[config.mk]
export PLATFORM = ihp-sg13g2
export DESIGN_NAME = avalon_slave_uart
export DESIGN_NICKNAME = d
export VERILOG_FILES = /design/src/rtl/avalon_slave_uart_pkg.sv /design/src/rtl/avalon_slave_uart_rx_core.sv /design/src/rtl/avalon_slave_uart.sv
export SDC_FILE = /design/constraint.sdc
export NUM_CORES = 1
export LEC_CHECK = 0
export BUFFER_PORTS_ARGS = -buffer_cell sg13g2_buf_2
export CAP_MARGIN = 15
export CORE_MARGIN = 20
export CORE_UTILIZATION = 40
export CTS_CLUSTER_SIZE = 4
export DETAILED_ROUTE_END_ITERATION = 10
export PLACE_DENSITY = 0.55
export SYNTH_ARGS = -nofsm -noshare
export SYNTH_HDL_FRONTEND = slang
export SYNTH_HIERARCHICAL = 1
export SYNTH_SLANG_ARGS = --single-unit
[constraint.sdc]
create_clock -name CLK -period 2.5 [get_ports CLK]
set_input_delay 0.375 -clock CLK [delete_from_list [all_inputs] [get_ports CLK]]
set_output_delay 0.375 -clock CLK [all_outputs]
set_load 0.01 [all_outputs]
[src/rtl/avalon_slave_uart_pkg.sv]
// Shared definitions for the Avalon-MM UART: register map, STATUS bit
// positions and the TX/RX state encodings.
package avalon_slave_uart_pkg;

    localparam logic [1:0] ADDR_TXDATA  = 2'd0;
    localparam logic [1:0] ADDR_RXDATA  = 2'd1;
    localparam logic [1:0] ADDR_STATUS  = 2'd2;
    localparam logic [1:0] ADDR_DIVISOR = 2'd3;

    localparam int STAT_TX_BUSY    = 0;
    localparam int STAT_RX_VALID   = 1;
    localparam int STAT_RX_OVERRUN = 2;
    localparam int STAT_FRAME_ERR  = 3;

    typedef enum logic [1:0] {TX_IDLE, TX_START, TX_DATA, TX_STOP} tx_state_t;
    typedef enum logic [1:0] {RX_IDLE, RX_START, RX_DATA, RX_STOP} rx_state_t;

    // A bit period shorter than 2 cycles leaves no room for the RX midpoint sample.
    function automatic logic [15:0] clamp_divisor(input logic [15:0] d);
        return (d < 16'd2) ? 16'd2 : d;
    endfunction

endpackage

[src/rtl/avalon_slave_uart_rx_core.sv]
// RX path: two-flop synchronizer, falling-edge start detect and the RX FSM.
// Presents a one-cycle done strobe with the byte and stop-bit status.
module uart_rx_core
    import avalon_slave_uart_pkg::*;
(
    input  logic        clk,
    input  logic        rst_n,
    input  logic        rx,
    input  logic [15:0] divisor,
    output logic        done,
    output logic [7:0]  data,
    output logic        frame_bad
);

    logic [1:0]  sync;
    logic        rx_s;
    logic        rx_prev;
    logic        fall;
    rx_state_t   state, state_nxt;
    logic [15:0] cnt;
    logic [2:0]  bit_idx;
    logic [7:0]  shreg;
    logic        cnt_zero;

    assign rx_s     = sync[1];
    assign fall     = rx_prev & ~rx_s;
    assign cnt_zero = (cnt == 16'd0);
    assign data     = shreg;

    // Synchronizer resets to the idle line level so reset release is not seen as a start bit.
    always_ff @(posedge clk or negedge rst_n) begin
        if (!rst_n) begin
            sync    <= 2'b11;
            rx_prev <= 1'b1;
        end else begin
            sync    <= {sync[0], rx};
            rx_prev <= sync[1];
        end
    end

    always_ff @(posedge clk or negedge rst_n) begin
        if (!rst_n) state <= RX_IDLE;
        else        state <= state_nxt;
    end

    always_comb begin
        state_nxt = state;
        case (state)
            RX_IDLE:  if (fall) state_nxt = RX_START;
            RX_START: if (cnt_zero) state_nxt = rx_s ? RX_IDLE : RX_DATA;
            RX_DATA:  if (cnt_zero && bit_idx == 3'd7) state_nxt = RX_STOP;
            RX_STOP:  if (cnt_zero) state_nxt = RX_IDLE;
            default:  state_nxt = RX_IDLE;
        endcase
    end

    // Bit timer and shift register; each reload picks up the current divisor.
    always_ff @(posedge clk or negedge rst_n) begin
        if (!rst_n) begin
            cnt     <= '0;
            bit_idx <= '0;
            shreg   <= '0;
        end else if (state == RX_IDLE) begin
            if (fall) begin
                cnt     <= (divisor >> 1) - 16'd1;
                bit_idx <= '0;
            end
        end else if (cnt_zero) begin
            cnt <= divisor - 16'd1;
            if (state == RX_DATA) begin
                shreg   <= {rx_s, shreg[7:1]};
                bit_idx <= bit_idx + 3'd1;
            end
        end else begin
            cnt <= cnt - 16'd1;
        end
    end

    always_comb begin
        done      = (state == RX_STOP) && cnt_zero;
        frame_bad = done && !rx_s;
    end

endmodule

[src/rtl/avalon_slave_uart.sv]
// Avalon-MM slave UART: register file, TX FSM and the RX core instance.
// Reads have a fixed one-cycle latency; only TXDATA writes can be stalled.
module avalon_slave_uart
    import avalon_slave_uart_pkg::*;
#(
    parameter int CLK_HZ = 50000000,
    parameter int BAUD   = 115200
) (
    input  logic        CLK,
    input  logic        RST,
    input  logic [1:0]  address,
    input  logic        read,
    input  logic        write,
    input  logic [31:0] writedata,
    output logic [31:0] readdata,
    output logic        readdatavalid,
    output logic        waitrequest,
    input  logic        rx,
    output logic        tx
);

    localparam logic [15:0] DIV_RST = 16'(CLK_HZ / BAUD);

    logic [15:0] divisor;
    tx_state_t   tx_state, tx_state_nxt;
    logic [15:0] tx_cnt;
    logic [2:0]  tx_bit;
    logic [7:0]  tx_shreg;
    logic        tx_cnt_zero, tx_busy, wr_tx, tx_accept;
    logic        rx_valid, rx_overrun, frame_err;
    logic [7:0]  rxdata;
    logic        rx_done, rx_frame_bad, rd_rx, wr_status;
    logic [7:0]  rx_byte;
    logic [31:0] status, rd_mux;
    logic        unused_wdata;

    assign unused_wdata = ^writedata[31:16];

    assign tx_cnt_zero = (tx_cnt == 16'd0);
    assign tx_busy     = (tx_state != TX_IDLE);
    assign wr_tx       = write && (address == ADDR_TXDATA);
    assign tx_accept   = wr_tx && !tx_busy;
    assign rd_rx       = read && (address == ADDR_RXDATA);
    assign wr_status   = write && (address == ADDR_STATUS);

    uart_rx_core u_rx (
        .clk       (CLK),
        .rst_n     (RST),
        .rx        (rx),
        .divisor   (divisor),
        .done      (rx_done),
        .data      (rx_byte),
        .frame_bad (rx_frame_bad)
    );

    // NOTE: sequential state uses non-blocking assignments so every flop samples pre-edge values.
    always_ff @(posedge CLK or negedge RST) begin
        if (!RST) tx_state <= TX_IDLE;
        else      tx_state <= tx_state_nxt;
    end

    // NOTE: every comb output gets a default first so no path infers a latch.
    always_comb begin
        tx_state_nxt = tx_state;
        case (tx_state)
            TX_IDLE:  if (tx_accept) tx_state_nxt = TX_START;
            TX_START: if (tx_cnt_zero) tx_state_nxt = TX_DATA;
            TX_DATA:  if (tx_cnt_zero && tx_bit == 3'd7) tx_state_nxt = TX_STOP;
            TX_STOP:  if (tx_cnt_zero) tx_state_nxt = TX_IDLE;
            default:  tx_state_nxt = TX_IDLE;
        endcase
    end

    always_comb begin
        tx = 1'b1;
        case (tx_state)
            TX_START: tx = 1'b0;
            TX_DATA:  tx = tx_shreg[0];
            default:  tx = 1'b1;
        endcase
        // The stalled write completes in the first IDLE cycle after STOP.
        waitrequest = wr_tx && tx_busy;
    end

    always_ff @(posedge CLK or negedge RST) begin
        if (!RST) begin
            tx_cnt   <= '0;
            tx_bit   <= '0;
            tx_shreg <= '0;
        end else if (tx_accept) begin
            tx_shreg <= writedata[7:0];
            tx_cnt   <= divisor - 16'd1;
            tx_bit   <= '0;
        end else if (tx_busy) begin
            if (tx_cnt_zero) begin
                tx_cnt <= divisor - 16'd1;
                if (tx_state == TX_DATA) begin
                    tx_shreg <= {1'b0, tx_shreg[7:1]};
                    tx_bit   <= tx_bit + 3'd1;
                end
            end else begin
                tx_cnt <= tx_cnt - 16'd1;
            end
        end
    end

    always_comb begin
        status                  = '0;
        status[STAT_TX_BUSY]    = tx_busy;
        status[STAT_RX_VALID]   = rx_valid;
        status[STAT_RX_OVERRUN] = rx_overrun;
        status[STAT_FRAME_ERR]  = frame_err;
        rd_mux = '0;
        case (address)
            ADDR_RXDATA:  rd_mux = {24'd0, rxdata};
            ADDR_STATUS:  rd_mux = status;
            ADDR_DIVISOR: rd_mux = {16'd0, divisor};
            default:      rd_mux = '0;
        endcase
    end

    // A byte completing in the same cycle as an RXDATA read wins over the read.
    always_ff @(posedge CLK or negedge RST) begin
        if (!RST) begin
            divisor       <= DIV_RST;
            rxdata        <= '0;
            rx_valid      <= 1'b0;
            rx_overrun    <= 1'b0;
            frame_err     <= 1'b0;
            readdata      <= '0;
            readdatavalid <= 1'b0;
        end else begin
            if (write && address == ADDR_DIVISOR)
                divisor <= clamp_divisor(writedata[15:0]);

            if (rx_done)    rxdata <= rx_byte;

            if (rx_done)    rx_valid <= 1'b1;
            else if (rd_rx) rx_valid <= 1'b0;

            if (rx_done && rx_valid && !rd_rx)
                rx_overrun <= 1'b1;
            else if (wr_status && writedata[STAT_RX_OVERRUN])
                rx_overrun <= 1'b0;

            if (rx_done && rx_frame_bad)
                frame_err <= 1'b1;
            else if (wr_status && writedata[STAT_FRAME_ERR])
                frame_err <= 1'b0;

            readdatavalid <= read;
            if (read) readdata <= rd_mux;
        end
    end

endmodule
[ihp-sg13g2_excerpts/config.mk]
# From ihp-sg13g2/config.mk (excerpt)
# A value set with ?= is a default, which the design's own settings replace.
export DONT_USE_CELLS += \
sg13g2_lgcp_1 \
sg13g2_sighold \
sg13g2_slgcp_1 \
sg13g2_dfrbp_2
export MIN_ROUTING_LAYER    ?= Metal2
export MAX_ROUTING_LAYER    ?= Metal5
[ihp-sg13g2_excerpts/tech.lef]
# From ihp-sg13g2/lef/sg13g2_tech.lef (excerpt)
LAYER Metal2
  TYPE ROUTING ;
  DIRECTION VERTICAL ;
  PITCH 0.48 ;
  WIDTH 0.20 ;
END Metal2
LAYER Metal3
  TYPE ROUTING ;
  DIRECTION HORIZONTAL ;
  PITCH 0.42 ;
  WIDTH 0.20 ;
END Metal3
LAYER Metal4
  TYPE ROUTING ;
  DIRECTION VERTICAL ;
  PITCH 0.48 ;
  WIDTH 0.20 ;
END Metal4
LAYER Metal5
  TYPE ROUTING ;
  DIRECTION HORIZONTAL ;
  PITCH 0.42 ;
  WIDTH 0.20 ;
END Metal5
# From ihp-sg13g2/lef/sg13g2_stdcell.lef (excerpt)
SITE CoreSite
  CLASS CORE ;
  SIZE 0.48 BY 3.78 ;
END CoreSite
[ihp-sg13g2_excerpts/setRC.tcl]
# From ihp-sg13g2/setRC.tcl (excerpt)
# Resistance in kohm and capacitance in pF, per um of wire. Final timing uses extracted values instead.
set_layer_rc -layer Metal2 -resistance 2.53519E-03 -capacitance 1.69121E-04
set_layer_rc -layer Metal3 -resistance 1.54329E-03 -capacitance 1.82832E-04
set_layer_rc -layer Metal4 -resistance 6.31424E-04 -capacitance 1.66454E-04
set_layer_rc -layer Metal5 -resistance 6.84051E-04 -capacitance 8.57431E-05
set_wire_rc -signal -resistance 2.07259E-03 -capacitance 1.73072E-04
set_wire_rc -clock -resistance 2.48603E-03 -capacitance 1.44812E-04
[ihp-sg13g2_excerpts/cells.lib]
/* Parts of the Liberty data used for synthesis and timing (excerpt, values as in the source). It
   holds, for a selection of cell families, the type with the most total area after synthesis (run
   1). Some cells of the worst setup path after synthesis (run 1) are included. Delay tables are
   given for some arcs of that path. Of an arc's conditions, only those that set its delay on the
   path are kept. Further tables are examples, with their first few index points only. Everything
   else is left out. */
/* ihp-sg13g2/lib/sg13g2_stdcell_typ_1p20V_25C.lib */
library (sg13g2_stdcell_typ_1p20V_25C) {
  delay_model : table_lookup;
  capacitive_load_unit (1,pf);
  leakage_power_unit : "1pW";
  time_unit : "1ns";
  voltage_unit : "1V";
  input_threshold_pct_fall : 50;
  input_threshold_pct_rise : 50;
  nom_temperature : 25;
  nom_voltage : 1.2;
  output_threshold_pct_fall : 50;
  output_threshold_pct_rise : 50;
  slew_lower_threshold_pct_fall : 20;
  slew_lower_threshold_pct_rise : 20;
  slew_upper_threshold_pct_fall : 80;
  slew_upper_threshold_pct_rise : 80;
  operating_conditions (sg13g2_stdcell_typ_1p20V_25C) {
    process : 1;
    temperature : 25;
    voltage : 1.2;
  }
  lu_table_template (TIMING_DELAY_7x7ds1) {
    variable_1 : input_net_transition;
    variable_2 : total_output_net_capacitance;
  }
  power_lut_template (passive_POWER_7x1ds1) {
    variable_1 : input_transition_time;
  }
  cell (sg13g2_a221oi_1) {
    area : 14.5152;
    pin (Y) {
      direction : "output";
      function : "!((A1*A2)+(B1*B2)+C1)";
      max_capacitance : 0.3;
      timing () {
        related_pin : "B1";
        timing_sense : negative_unate;
        timing_type : combinational;
        when : "(A1 * !A2 * B2 * !C1)";
        cell_rise (TIMING_DELAY_7x7ds1) {
          index_1 ("0.0186, 0.0966, 0.174, 0.3294, 0.6408, 1.263, 2.5074");
          index_2 ("0.001, 0.0234, 0.039, 0.0648, 0.108, 0.18, 0.3");
          values ( \
            "0.0954356, 0.296232, 0.433787, 0.660945, 1.04095, 1.67418, 2.72955", \
            "0.122105, 0.32595, 0.464102, 0.691878, 1.0722, 1.70558, 2.76193", \
            "0.141586, 0.351917, 0.490416, 0.718543, 1.0994, 1.73289, 2.78956", \
            "0.169938, 0.40228, 0.54362, 0.772564, 1.15366, 1.78748, 2.84372", \
            "0.207464, 0.48954, 0.64349, 0.881386, 1.26593, 1.90095, 2.95675", \
            "0.254606, 0.618826, 0.801697, 1.06937, 1.4767, 2.12261, 3.17955", \
            "0.323366, 0.80188, 1.03714, 1.36095, 1.83484, 2.5348, 3.6255" \
          );
        }
      }
    }
    pin (A1) {
      direction : "input";
      capacitance : 0.00296655;
      rise_capacitance : 0.00294125;
      fall_capacitance : 0.00299185;
    }
    pin (A2) {
      direction : "input";
      capacitance : 0.00300247;
      rise_capacitance : 0.00305076;
      fall_capacitance : 0.00295419;
    }
    pin (B1) {
      direction : "input";
      capacitance : 0.00292453;
      rise_capacitance : 0.00291621;
      fall_capacitance : 0.00293285;
    }
    pin (B2) {
      direction : "input";
      capacitance : 0.00302059;
      rise_capacitance : 0.00308525;
      fall_capacitance : 0.00295594;
    }
    pin (C1) {
      direction : "input";
      capacitance : 0.0028559;
      rise_capacitance : 0.00293337;
      fall_capacitance : 0.00277843;
    }
  }
  cell (sg13g2_dfrbpq_1) {
    area : 48.9888;
    cell_leakage_power : 510.516;
    pin (Q) {
      direction : "output";
      function : "IQ";
      max_capacitance : 0.3;
      timing () {
        related_pin : "CLK";
        timing_sense : non_unate;
        timing_type : rising_edge;
        cell_rise (TIMING_DELAY_7x7ds1) {
          index_1 ("0.0186, 0.0966, 0.174, 0.3294, 0.6408, 1.263, 2.5074");
          index_2 ("0.001, 0.0234, 0.039, 0.0648, 0.108, 0.18, 0.3");
          values ( \
            "0.156312, 0.221556, 0.264872, 0.336742, 0.456284, 0.655461, 0.98727", \
            "0.193883, 0.259702, 0.303134, 0.374646, 0.494267, 0.693571, 1.02603", \
            "0.219552, 0.28525, 0.328671, 0.400172, 0.519756, 0.718981, 1.05283", \
            "0.258003, 0.323679, 0.367198, 0.438686, 0.558207, 0.75734, 1.0894", \
            "0.313349, 0.378983, 0.422406, 0.494019, 0.613563, 0.812697, 1.14462", \
            "0.389671, 0.455303, 0.498808, 0.570266, 0.689911, 0.889149, 1.22102", \
            "0.492522, 0.55849, 0.601935, 0.673454, 0.793027, 0.992345, 1.32417" \
          );
        }
      }
    }
    pin (CLK) {
      direction : "input";
      capacitance : 0.00276968;
      rise_capacitance : 0.00296935;
      fall_capacitance : 0.00253673;
      internal_power () {
        rise_power (passive_POWER_7x1ds1) {
          index_1 ("0.0186, 0.0966, 0.174");
          values ( \
            "0.0110468, 0.0106605, 0.0106869" \
          );
        }
      }
    }
    pin (D) {
      direction : "input";
      capacitance : 0.00141962;
      rise_capacitance : 0.00140953;
      fall_capacitance : 0.00142972;
    }
    pin (RESET_B) {
      direction : "input";
      capacitance : 0.00508666;
      rise_capacitance : 0.00509659;
      fall_capacitance : 0.00507838;
    }
    ff (IQ,IQN) {
      clear : "RESET_B'";
      clocked_on : "CLK";
      next_state : "D";
    }
  }
  cell (sg13g2_mux2_1) {
    area : 18.144;
    cell_leakage_power : 246.339;
    pin (X) {
      direction : "output";
      function : "(!S*A0)+(S*A1)";
      max_capacitance : 0.3;
    }
    pin (A0) {
      direction : "input";
      capacitance : 0.00278055;
      rise_capacitance : 0.00282301;
      fall_capacitance : 0.00273808;
    }
    pin (A1) {
      direction : "input";
      capacitance : 0.00288461;
      rise_capacitance : 0.0029269;
      fall_capacitance : 0.00284232;
    }
    pin (S) {
      direction : "input";
      capacitance : 0.00505031;
      rise_capacitance : 0.00509659;
      fall_capacitance : 0.00500403;
    }
  }
  cell (sg13g2_nand2_1) {
    area : 7.2576;
    cell_leakage_power : 81.2456;
    pin (Y) {
      direction : "output";
      function : "!(A*B)";
      max_capacitance : 0.3;
    }
    pin (A) {
      direction : "input";
      capacitance : 0.00288593;
      rise_capacitance : 0.00292764;
      fall_capacitance : 0.00284422;
    }
    pin (B) {
      direction : "input";
      capacitance : 0.00297812;
      rise_capacitance : 0.00309603;
      fall_capacitance : 0.0028602;
    }
  }
  cell (sg13g2_nor2_1) {
    area : 7.2576;
    cell_leakage_power : 82.9235;
    pin (Y) {
      direction : "output";
      function : "!(A+B)";
      max_capacitance : 0.3;
    }
    pin (A) {
      direction : "input";
      capacitance : 0.00304068;
      rise_capacitance : 0.00301218;
      fall_capacitance : 0.00306918;
    }
    pin (B) {
      direction : "input";
      capacitance : 0.00291906;
      rise_capacitance : 0.00299277;
      fall_capacitance : 0.00284534;
    }
  }
  cell (sg13g2_o21ai_1) {
    area : 9.072;
    cell_leakage_power : 126.64;
    pin (Y) {
      direction : "output";
      function : "!((A1+A2)*B1)";
      max_capacitance : 0.3;
    }
    pin (A1) {
      direction : "input";
      capacitance : 0.00337155;
      rise_capacitance : 0.00346418;
      fall_capacitance : 0.00327892;
    }
    pin (A2) {
      direction : "input";
      capacitance : 0.0033406;
      rise_capacitance : 0.00352754;
      fall_capacitance : 0.00315366;
    }
    pin (B1) {
      direction : "input";
      capacitance : 0.00320963;
      rise_capacitance : 0.00329962;
      fall_capacitance : 0.00311964;
    }
  }
}
# ---- The excerpt's cells in the synthesized netlist (run 1)
# lib_cell count area_um2
set synth_cell_usage {}
lappend synth_cell_usage {dfrbpq_1 105 5143.8}
lappend synth_cell_usage {mux2_1 52 943.5}
lappend synth_cell_usage {o21ai_1 66 598.8}
lappend synth_cell_usage {nor2_1 54 391.9}
lappend synth_cell_usage {nand2_1 48 348.4}
lappend synth_cell_usage {a221oi_1 12 174.2}
lappend synth_cell_usage {{types not in the excerpt (29)} 327 3165.4}
lappend synth_cell_usage {total 664 10765.9}

# ---- Cell delays on the worst setup path before layout (run 1)
# No wires, ideal clock.
dict set report synth_launch {
  path_type {reg2reg}
  launch_clk_at_ns 0.0000
}
# lib_cell arc edge_in_out input_transition_ns fanout load_pF arc_delay_ns
set synth_arcs {}
lappend synth_arcs {dfrbpq_1 {CLK to Q} {rise to rise} 0.0000 5 0.0169 0.1937}
lappend synth_arcs {inv_1 {A to Y} {rise to fall} 0.0783 7 0.0228 0.1054}
lappend synth_arcs {nor3_1 {A to Y} {fall to rise} 0.0841 3 0.0090 0.1697}
lappend synth_arcs {a221oi_1 {B2 to Y} {rise to fall} 0.1588 1 0.0029 0.1061}
lappend synth_arcs {a221oi_1 {B1 to Y} {fall to rise} 0.0727 1 0.0027 0.1290}
lappend synth_arcs {buf_2 {A to X} {rise to rise} 0.1045 8 0.0279 0.1378}
lappend synth_arcs {o21ai_1 {B1 to Y} {rise to fall} 0.0692 1 0.0036 0.0562}
lappend synth_arcs {buf_4 {A to X} {fall to fall} 0.0424 8 0.0262 0.0914}
lappend synth_arcs {nor4_2 {B to Y} {fall to rise} 0.0354 4 0.0144 0.1923}
lappend synth_arcs {nand3b_1 {C to Y} {rise to fall} 0.1834 1 0.0050 0.1306}
lappend synth_arcs {mux2_1 {S to X} {fall to rise} 0.0805 1 0.0014 0.1432}
dict set report synth_capture {
  arrival_time_ns 1.4554
  required_ns 2.3816
  path_slack_ns 0.9262
}

==> impl_metrics.yaml, run 1 <==
detailed_routing:
  route.detailed.drc: 0
  drt-metal2-wl_mm: 12.0
  finalWirelength_mm: 22.2
  drt_iter0_drc: 254
  wire_per_inst_um: 29.3
  ant_nets: 0
  route.metal3.wl_mm: 9.79
  firstDrtPassIters: 4
  metal4WireLength_um: 392
  vias: 4918
  highest_layer: "Metal5"
  vias_per_cell: 6.51
place:
  dp_cells: 732
  io_buffers: 41
  place_area_um2: 11300
  dp_hpwl_mm: 17.4
  pre_cts_ws_ns: 0.553
  place_congestion: 0.529
setup_path:
  path_class: "flip-flop to flip-flop"
  crit_arrival_ns: 2.17
  start_kind: "flip-flop"
  worstPathRequired_ns: 2.70
  cp_max_fo: 8
  crit_path_end_kind: "flip-flop"
clocking:
  clock_latency_ns: 0.31
  numCtsBuffers: 17
  clockBufferDepth: 2
  post-cts-setup-buffers: 0
  cts_tree: "done"
  hold_buffers: 0
  cts_sinks: 105
  clockRootBuffer: "buf_8"
  cts.clk_slew.worst_paths_ns: 0.03
  h-tree-depth: 4
  cts_resized: 0
sta:
  fin_crit_ns: 1.98
  slew-limit-headroom_pct: 80.7
  drv_fanout: 1
  max_freq_ghz: 0.506
  period_share_pct: 79.1
  setup_ws_ns: 0.522
  finalHoldViolCount: 0
  finalClockSkew_ns: 0.0214
  holdWs_ns: 0.167
  tightestPinTransition_ns: 0.483
  slew_viol_final: 0
  final.setup.tns_ns: 0
  setup-violations-final: 0
  rsz0062_at_grt: "no"
run_status:
  status: "finished with violations"
  violations: "max-fanout violations"
pwr:
  p_clk_share_pct: 27.7
  power.internal_w: 0.00407
  max-vdd-ir-drop_mv: 17.8
  leakage_nw: 929
  comb_power_share_pct: 16.9
  swShare_pct: 23.0
  p_per_area_nw_per_um2: 439
  p_seq_share_pct: 55.3
  switchingPower_w: 0.00122
die:
  fp-row-count: 42
  dieArea_um2: 41600
  die_y_um: 204
  pin_count: 74
  initial_utilization_pct: 41.4
  core_um2: 26000
  fp.dieW_um: 204
  num_tap_cells: 0
yosys:
  synth_common_cells: "dfrbpq_1, o21ai_1, nor2_1"
  synthMuxAreaShare_pct: 8.76
  synth_top_cell_area_share_pct: 47.8
  yosys.area_share.xor_xnor_pct: 3.10
  yosys.cell_count.top_type: "dfrbpq_1"
  synth-compound-area-share_pct: 13.2
  ys.flop_type: "dfrbpq_1"
  synth.avg_cell_area_um2: 16.2
  ys_ff_latch: 105
  netlist.top_cell.by_area: "dfrbpq_1"
  synth_cell_type_count: 35
  synth-simple-area-share_pct: 21.0
  yosysSeqAreaShare_pct: 47.8
  synth_comb_area_leader: "simple AND/OR/NAND/NOR gates"
  synthCells: 664
  synth_area_leaders: "dfrbpq_1, mux2_1, o21ai_1"
  synth_area_um2: 10800
  yosys_warnings: 4
cells_and_area:
  antenna_cells: 0
  fill_cells: 1568
  stdcell_count: 756
  drive_above_1_share_pct: 9.79
  layout.nets: 790
  area_growth_pct: 12.0
  fin_area_um2: 12100
hold_path:
  hp-class: "input port to flip-flop"
global_route:
  grt_pass1_wl_mm: 34.7
  grt_pass1_vias: 5080
  antenna_found_initial: 0
  track_usage_pct: 7.24
  grt_start_max_net_pins: 17
  grt_overflow: 0
job:
  cap_violations: 0
-- placed cells by master (no fill, tap or decap), drive strengths merged, types with 12 or more instances in the layout --
cell and count:
buf 118, dfrbpq 105, o21ai 66, nor2 56
mux2 52, nand2 51, inv 50, a21oi 33
nor3 32, nand3 29, nor4 20, a22oi 19
xnor2 19, nand2b 16, tielo 16, a221oi 12
-- stage by stage --
step | utilization (%) | power [W]
6_report | 46.4 | 0.00529
3_5_place_dp | 43.4 | 0.00384
2_1_floorplan | - | 0.00355
5_1_grt | 46.4 | 0.00553
3_3_place_gp | 43.4 | 0.00382
4_1_cts | 46.4 | 0.00532
-- power by group through the flow --
| stage | clock network, W | logic, W | registers (W) |
|---|---|---|---|
| after floorplan | 0 | 0.000668 | 0.00288 |
| after global placement | 0 | 0.000870 | 0.00295 |
| after detailed placement | 0 | 0.000883 | 0.00295 |
| after CTS | 0.00150 | 0.000892 | 0.00293 |
| after global routing | 0.00156 | 0.00100 | 0.00297 |
| final | 0.00147 | 0.000897 | 0.00293 |
-- cell type report --
cell class,instances,area [um2],area share (%)
repair buffers,101,813,6.74
tie cells,16,116,0.963
multi-input cells,467,4960,41.2
clock buffers,17,749,6.22
inverters,43,234,1.94
clock inverters,7,38.1,0.316
flip-flops and latches,105,5140,42.7
-- state kept, by name, indices dropped and copies added, names as in the netlist, 3 cells and up --
signal        flops
u_rx/cnt         16
tx_shreg          8
readdata         16
divisor          16
tx_cnt           16
u_rx/bit_idx      3
tx_bit            3
rxdata            8
u_rx/data         8
-- worst max-delay path: stages (launching register included) --
cell and delay, ns:
dfrbpq_1 0.23, buf_1 0.14, nor2_2 0.18, buf_2 0.18, buf_1 0.19, mux2_1 0.20
a21o_1 0.13, or2_1 0.11, nor4_2 0.19, nand3b_1 0.16, mux2_1 0.15
-- cells by family (layout without fill, tap and decap cells) --
kind of cell,count (synthesis),in the layout
multiplexers,52,52
flip-flops,105,105
buffers and inverters,91,168
AND/OR/NAND/NOR,251,251
other,1,16
AO/OA/AOI/OAI,141,141
XOR/XNOR,23,23
-- layer usage --
layer	vias up	GRT usage, %
Metal5	-	0
Metal4	5	0
Metal3	76	11.7
Metal2	2286	17.9
Metal1	2551	-
-- path summary, 6_finish.rpt --
| kind | start | endpoint | slack, ns | cells past startpoint |
|---|---|---|---|---|
| min in group asynchronous | RST | u_rx/cnt[12]$_DFFE_PN0P_ | 0.32 | 1 |
| worst max register to register | u_rx/state[1]$_DFFE_PN0P_ | u_rx/cnt[15]$_DFFE_PN0P_ | 0.52 | 10 |
| max in group asynchronous | RST | u_rx/cnt[4]$_DFFE_PN0P_ | 1.47 | 4 |
| worst min register to register | u_rx/sync[0]$_DFF_PN1_ | u_rx/sync[1]$_DFF_PN1_ | 0.19 | 0 |
| worst max-delay path | u_rx/state[1]$_DFFE_PN0P_ | u_rx/cnt[15]$_DFFE_PN0P_ | 0.52 | 10 |
| worst min-delay path | rx | u_rx/sync[0]$_DFF_PN1_ | 0.17 | 2 |
No activity file was read; power rests on OpenSTA's default activity.
==> inputs of run 2 (changes only) <==
==> constraint.sdc (replaced) <==
create_clock -name CLK -period 2 [get_ports CLK]
set_input_delay 0.3 -clock CLK [delete_from_list [all_inputs] [get_ports CLK]]
set_output_delay 0.3 -clock CLK [all_outputs]
set_load 0.01 [all_outputs]
==> run 2 against run 1 <==
The flow still finishes with violations (max-fanout violations). Final cell count rose by 2.1%. Sequential cell count did not move. Fmax rose by 13%. Global-route usage rose by 0.053 points. Utilization rose by 0.47 points. Clock power rose by 24%.
==> impl_metrics.yaml, run 2 (synthesis results as in run 1) <==
run_status:
  status: "finished with violations"
  violations: "max-fanout violations"
setup_path:
  cp_max_fo: 8
  worstReg2RegStart: "u_rx/cnt[0]$_DFFE_PN0P_"
  start_kind: "flip-flop"
  cpMostUsedCell: "buf_2"
  r2r_end: "rxdata[6]$_DFFE_PN0P_"
  worst_path_max_delay_cell: "and4_1"
  worstRegToRegCells: 7
  slowest_delay_ns: 0.35
  worstPathRequired_ns: 2.19
  r2r_setup_slack_ns: 0.25
  crit_arrival_ns: 1.94
  path_cells: "nor4_1, and4_1, nand2_2, nor3_1, buf_2, buf_2, mux2_1"
  path_class: "flip-flop to flip-flop"
  crit_path_end_kind: "flip-flop"
detailed_routing:
  finalWirelength_mm: 22.4
  vias_per_cell: 6.60
  wire_per_inst_um: 29.1
  vias: 5093
  firstDrtPassIters: 5
  ant_nets: 0
  route.detailed.drc: 0
  drt_iter0_drc: 274
pwr:
  leakage_nw: 928
  p_clk_share_pct: 27.5
  swShare_pct: 23.0
  comb_power_share_pct: 17.2
  p_per_area_nw_per_um2: 544
  power.internal_w: 0.00510
  switchingPower_w: 0.00153
  p_seq_share_pct: 55.3
  max-vdd-ir-drop_mv: 5.84
cells_and_area:
  drive_above_1_share_pct: 10.1
  final_cell_mix: "dfrbpq_1, buf_1, o21ai_1, nor2_1, mux2_1"
  area_growth_pct: 13.1
  fill_cells: 1527
  stdcell_count: 772
  seq_area_um2: 5140
  layout.nets: 806
  multiInputGateArea_um2: 4960
  antenna_cells: 0
  final_common_cell: "dfrbpq_1"
die:
  die_y_um: 204
  num_tap_cells: 0
  initial_utilization_pct: 41.4
  fp.dieW_um: 204
  core_um2: 26000
  fp-row-count: 42
  pin_count: 74
  dieArea_um2: 41600
global_route:
  antenna_found_initial: 0
  grt_start_max_net_pins: 17
  grt_overflow: 0
  grt_pass1_wl_mm: 34.8
  grt_pass1_vias: 5091
  track_usage_pct: 7.29
clocking:
  h-tree-depth: 4
  clockRootBuffer: "buf_8"
  numCtsBuffers: 17
  clock_latency_ns: 0.31
  cts_tree: "done"
  cts.clk_slew.worst_paths_ns: 0.03
  post-cts-setup-buffers: 0
  cts_resized: 0
  cts_sinks: 105
  hold_buffers: 0
  clockBufferDepth: 2
place:
  dp_cells: 748
  place_congestion: 0.528
  io_buffers: 41
  dp_hpwl_mm: 17.7
sta:
  drv_fanout: 1
  period_share_pct: 87.6
  slew_viol_final: 0
  final.setup.tns_ns: 0
  setup-violations-final: 0
  finalHoldViolCount: 0
  tightestPinTransition_ns: 0.358
  rsz0062_at_grt: "no"
  finalClockSkew_ns: 0.0171
  fin_crit_ns: 1.75
  max_freq_ghz: 0.571
  slew-limit-headroom_pct: 85.7
hold_path:
  min_from: "rx"
  hold_path_depth: 2
  hold_end: "u_rx/sync[0]$_DFF_PN1_"
  hp-class: "input port to flip-flop"
job:
  cap_violations: 0
## run 2: cell count changes in the layout (fill, tap and decap cells not counted), sizes merged
cell and change:
buf +16
## run 2: worst max-delay path, delay by kind of cell (launching register included)
kind	cells	cell delay, ns
simple gates	4	0.95
buf+inv	2	0.30
flops	1	0.21
mux	1	0.16
## run 2: per-layer routing
layer   wire (um)  vias up  track usage [%]
Metal5         61        -                0
Metal4        658        7            0.159
Metal3      10000      129             11.7
Metal2      11700     2367             18.1
Metal1          -     2590                -
## run 2: through the flow
step	setup slack [ns]	cell area [um2]	total power, W	utilization, %	hold slack, ns
2_1_floorplan	0.426	10900	0.00443	-	0.184
5_1_grt	0.120	12200	0.00692	46.9	0.0692
6_report	0.248	12200	0.00662	46.9	0.104
4_1_cts	0.269	12200	0.00666	46.9	0.0815
3_5_place_dp	0.278	11400	0.00481	43.8	0.189
3_3_place_gp	0.292	11400	0.00478	43.8	0.187
## run 2: layout make-up
cell class                 instances  share of cell area (%)
timing repair buffer             117                    7.69
multi-input combinational        467                    40.7
clock inverter                     7                   0.313
inverter                          43                    1.92
clock buffer                      17                    6.15
sequential                       105                    42.2
tie                               16                   0.953
## run 2: worst max-delay path by stage
stage                                 start                       end  slack, ns  cells past startpoint
floorplan            divisor[1]$_DFFE_PN1P_  u_rx/cnt[15]$_DFFE_PN0P_       0.43                     10
global placement    u_rx/cnt[0]$_DFFE_PN0P_     rxdata[6]$_DFFE_PN0P_       0.29                      7
detailed placement  u_rx/cnt[0]$_DFFE_PN0P_     rxdata[6]$_DFFE_PN0P_       0.28                      7
CTS                 u_rx/cnt[0]$_DFFE_PN0P_     rxdata[6]$_DFFE_PN0P_       0.27                      7
global route        u_rx/cnt[0]$_DFFE_PN0P_     rxdata[2]$_DFFE_PN0P_       0.12                      7
finish              u_rx/cnt[0]$_DFFE_PN0P_     rxdata[6]$_DFFE_PN0P_       0.25                      7
## run 2: power groups by stage
stage	clock network, W	registers, W	logic (W)
after floorplan	0	0.00360	0.000835
after global placement	0	0.00368	0.00110
after detailed placement	0	0.00369	0.00112
after CTS	0.00187	0.00367	0.00113
after global routing	0.00194	0.00371	0.00127
final	0.00182	0.00366	0.00114
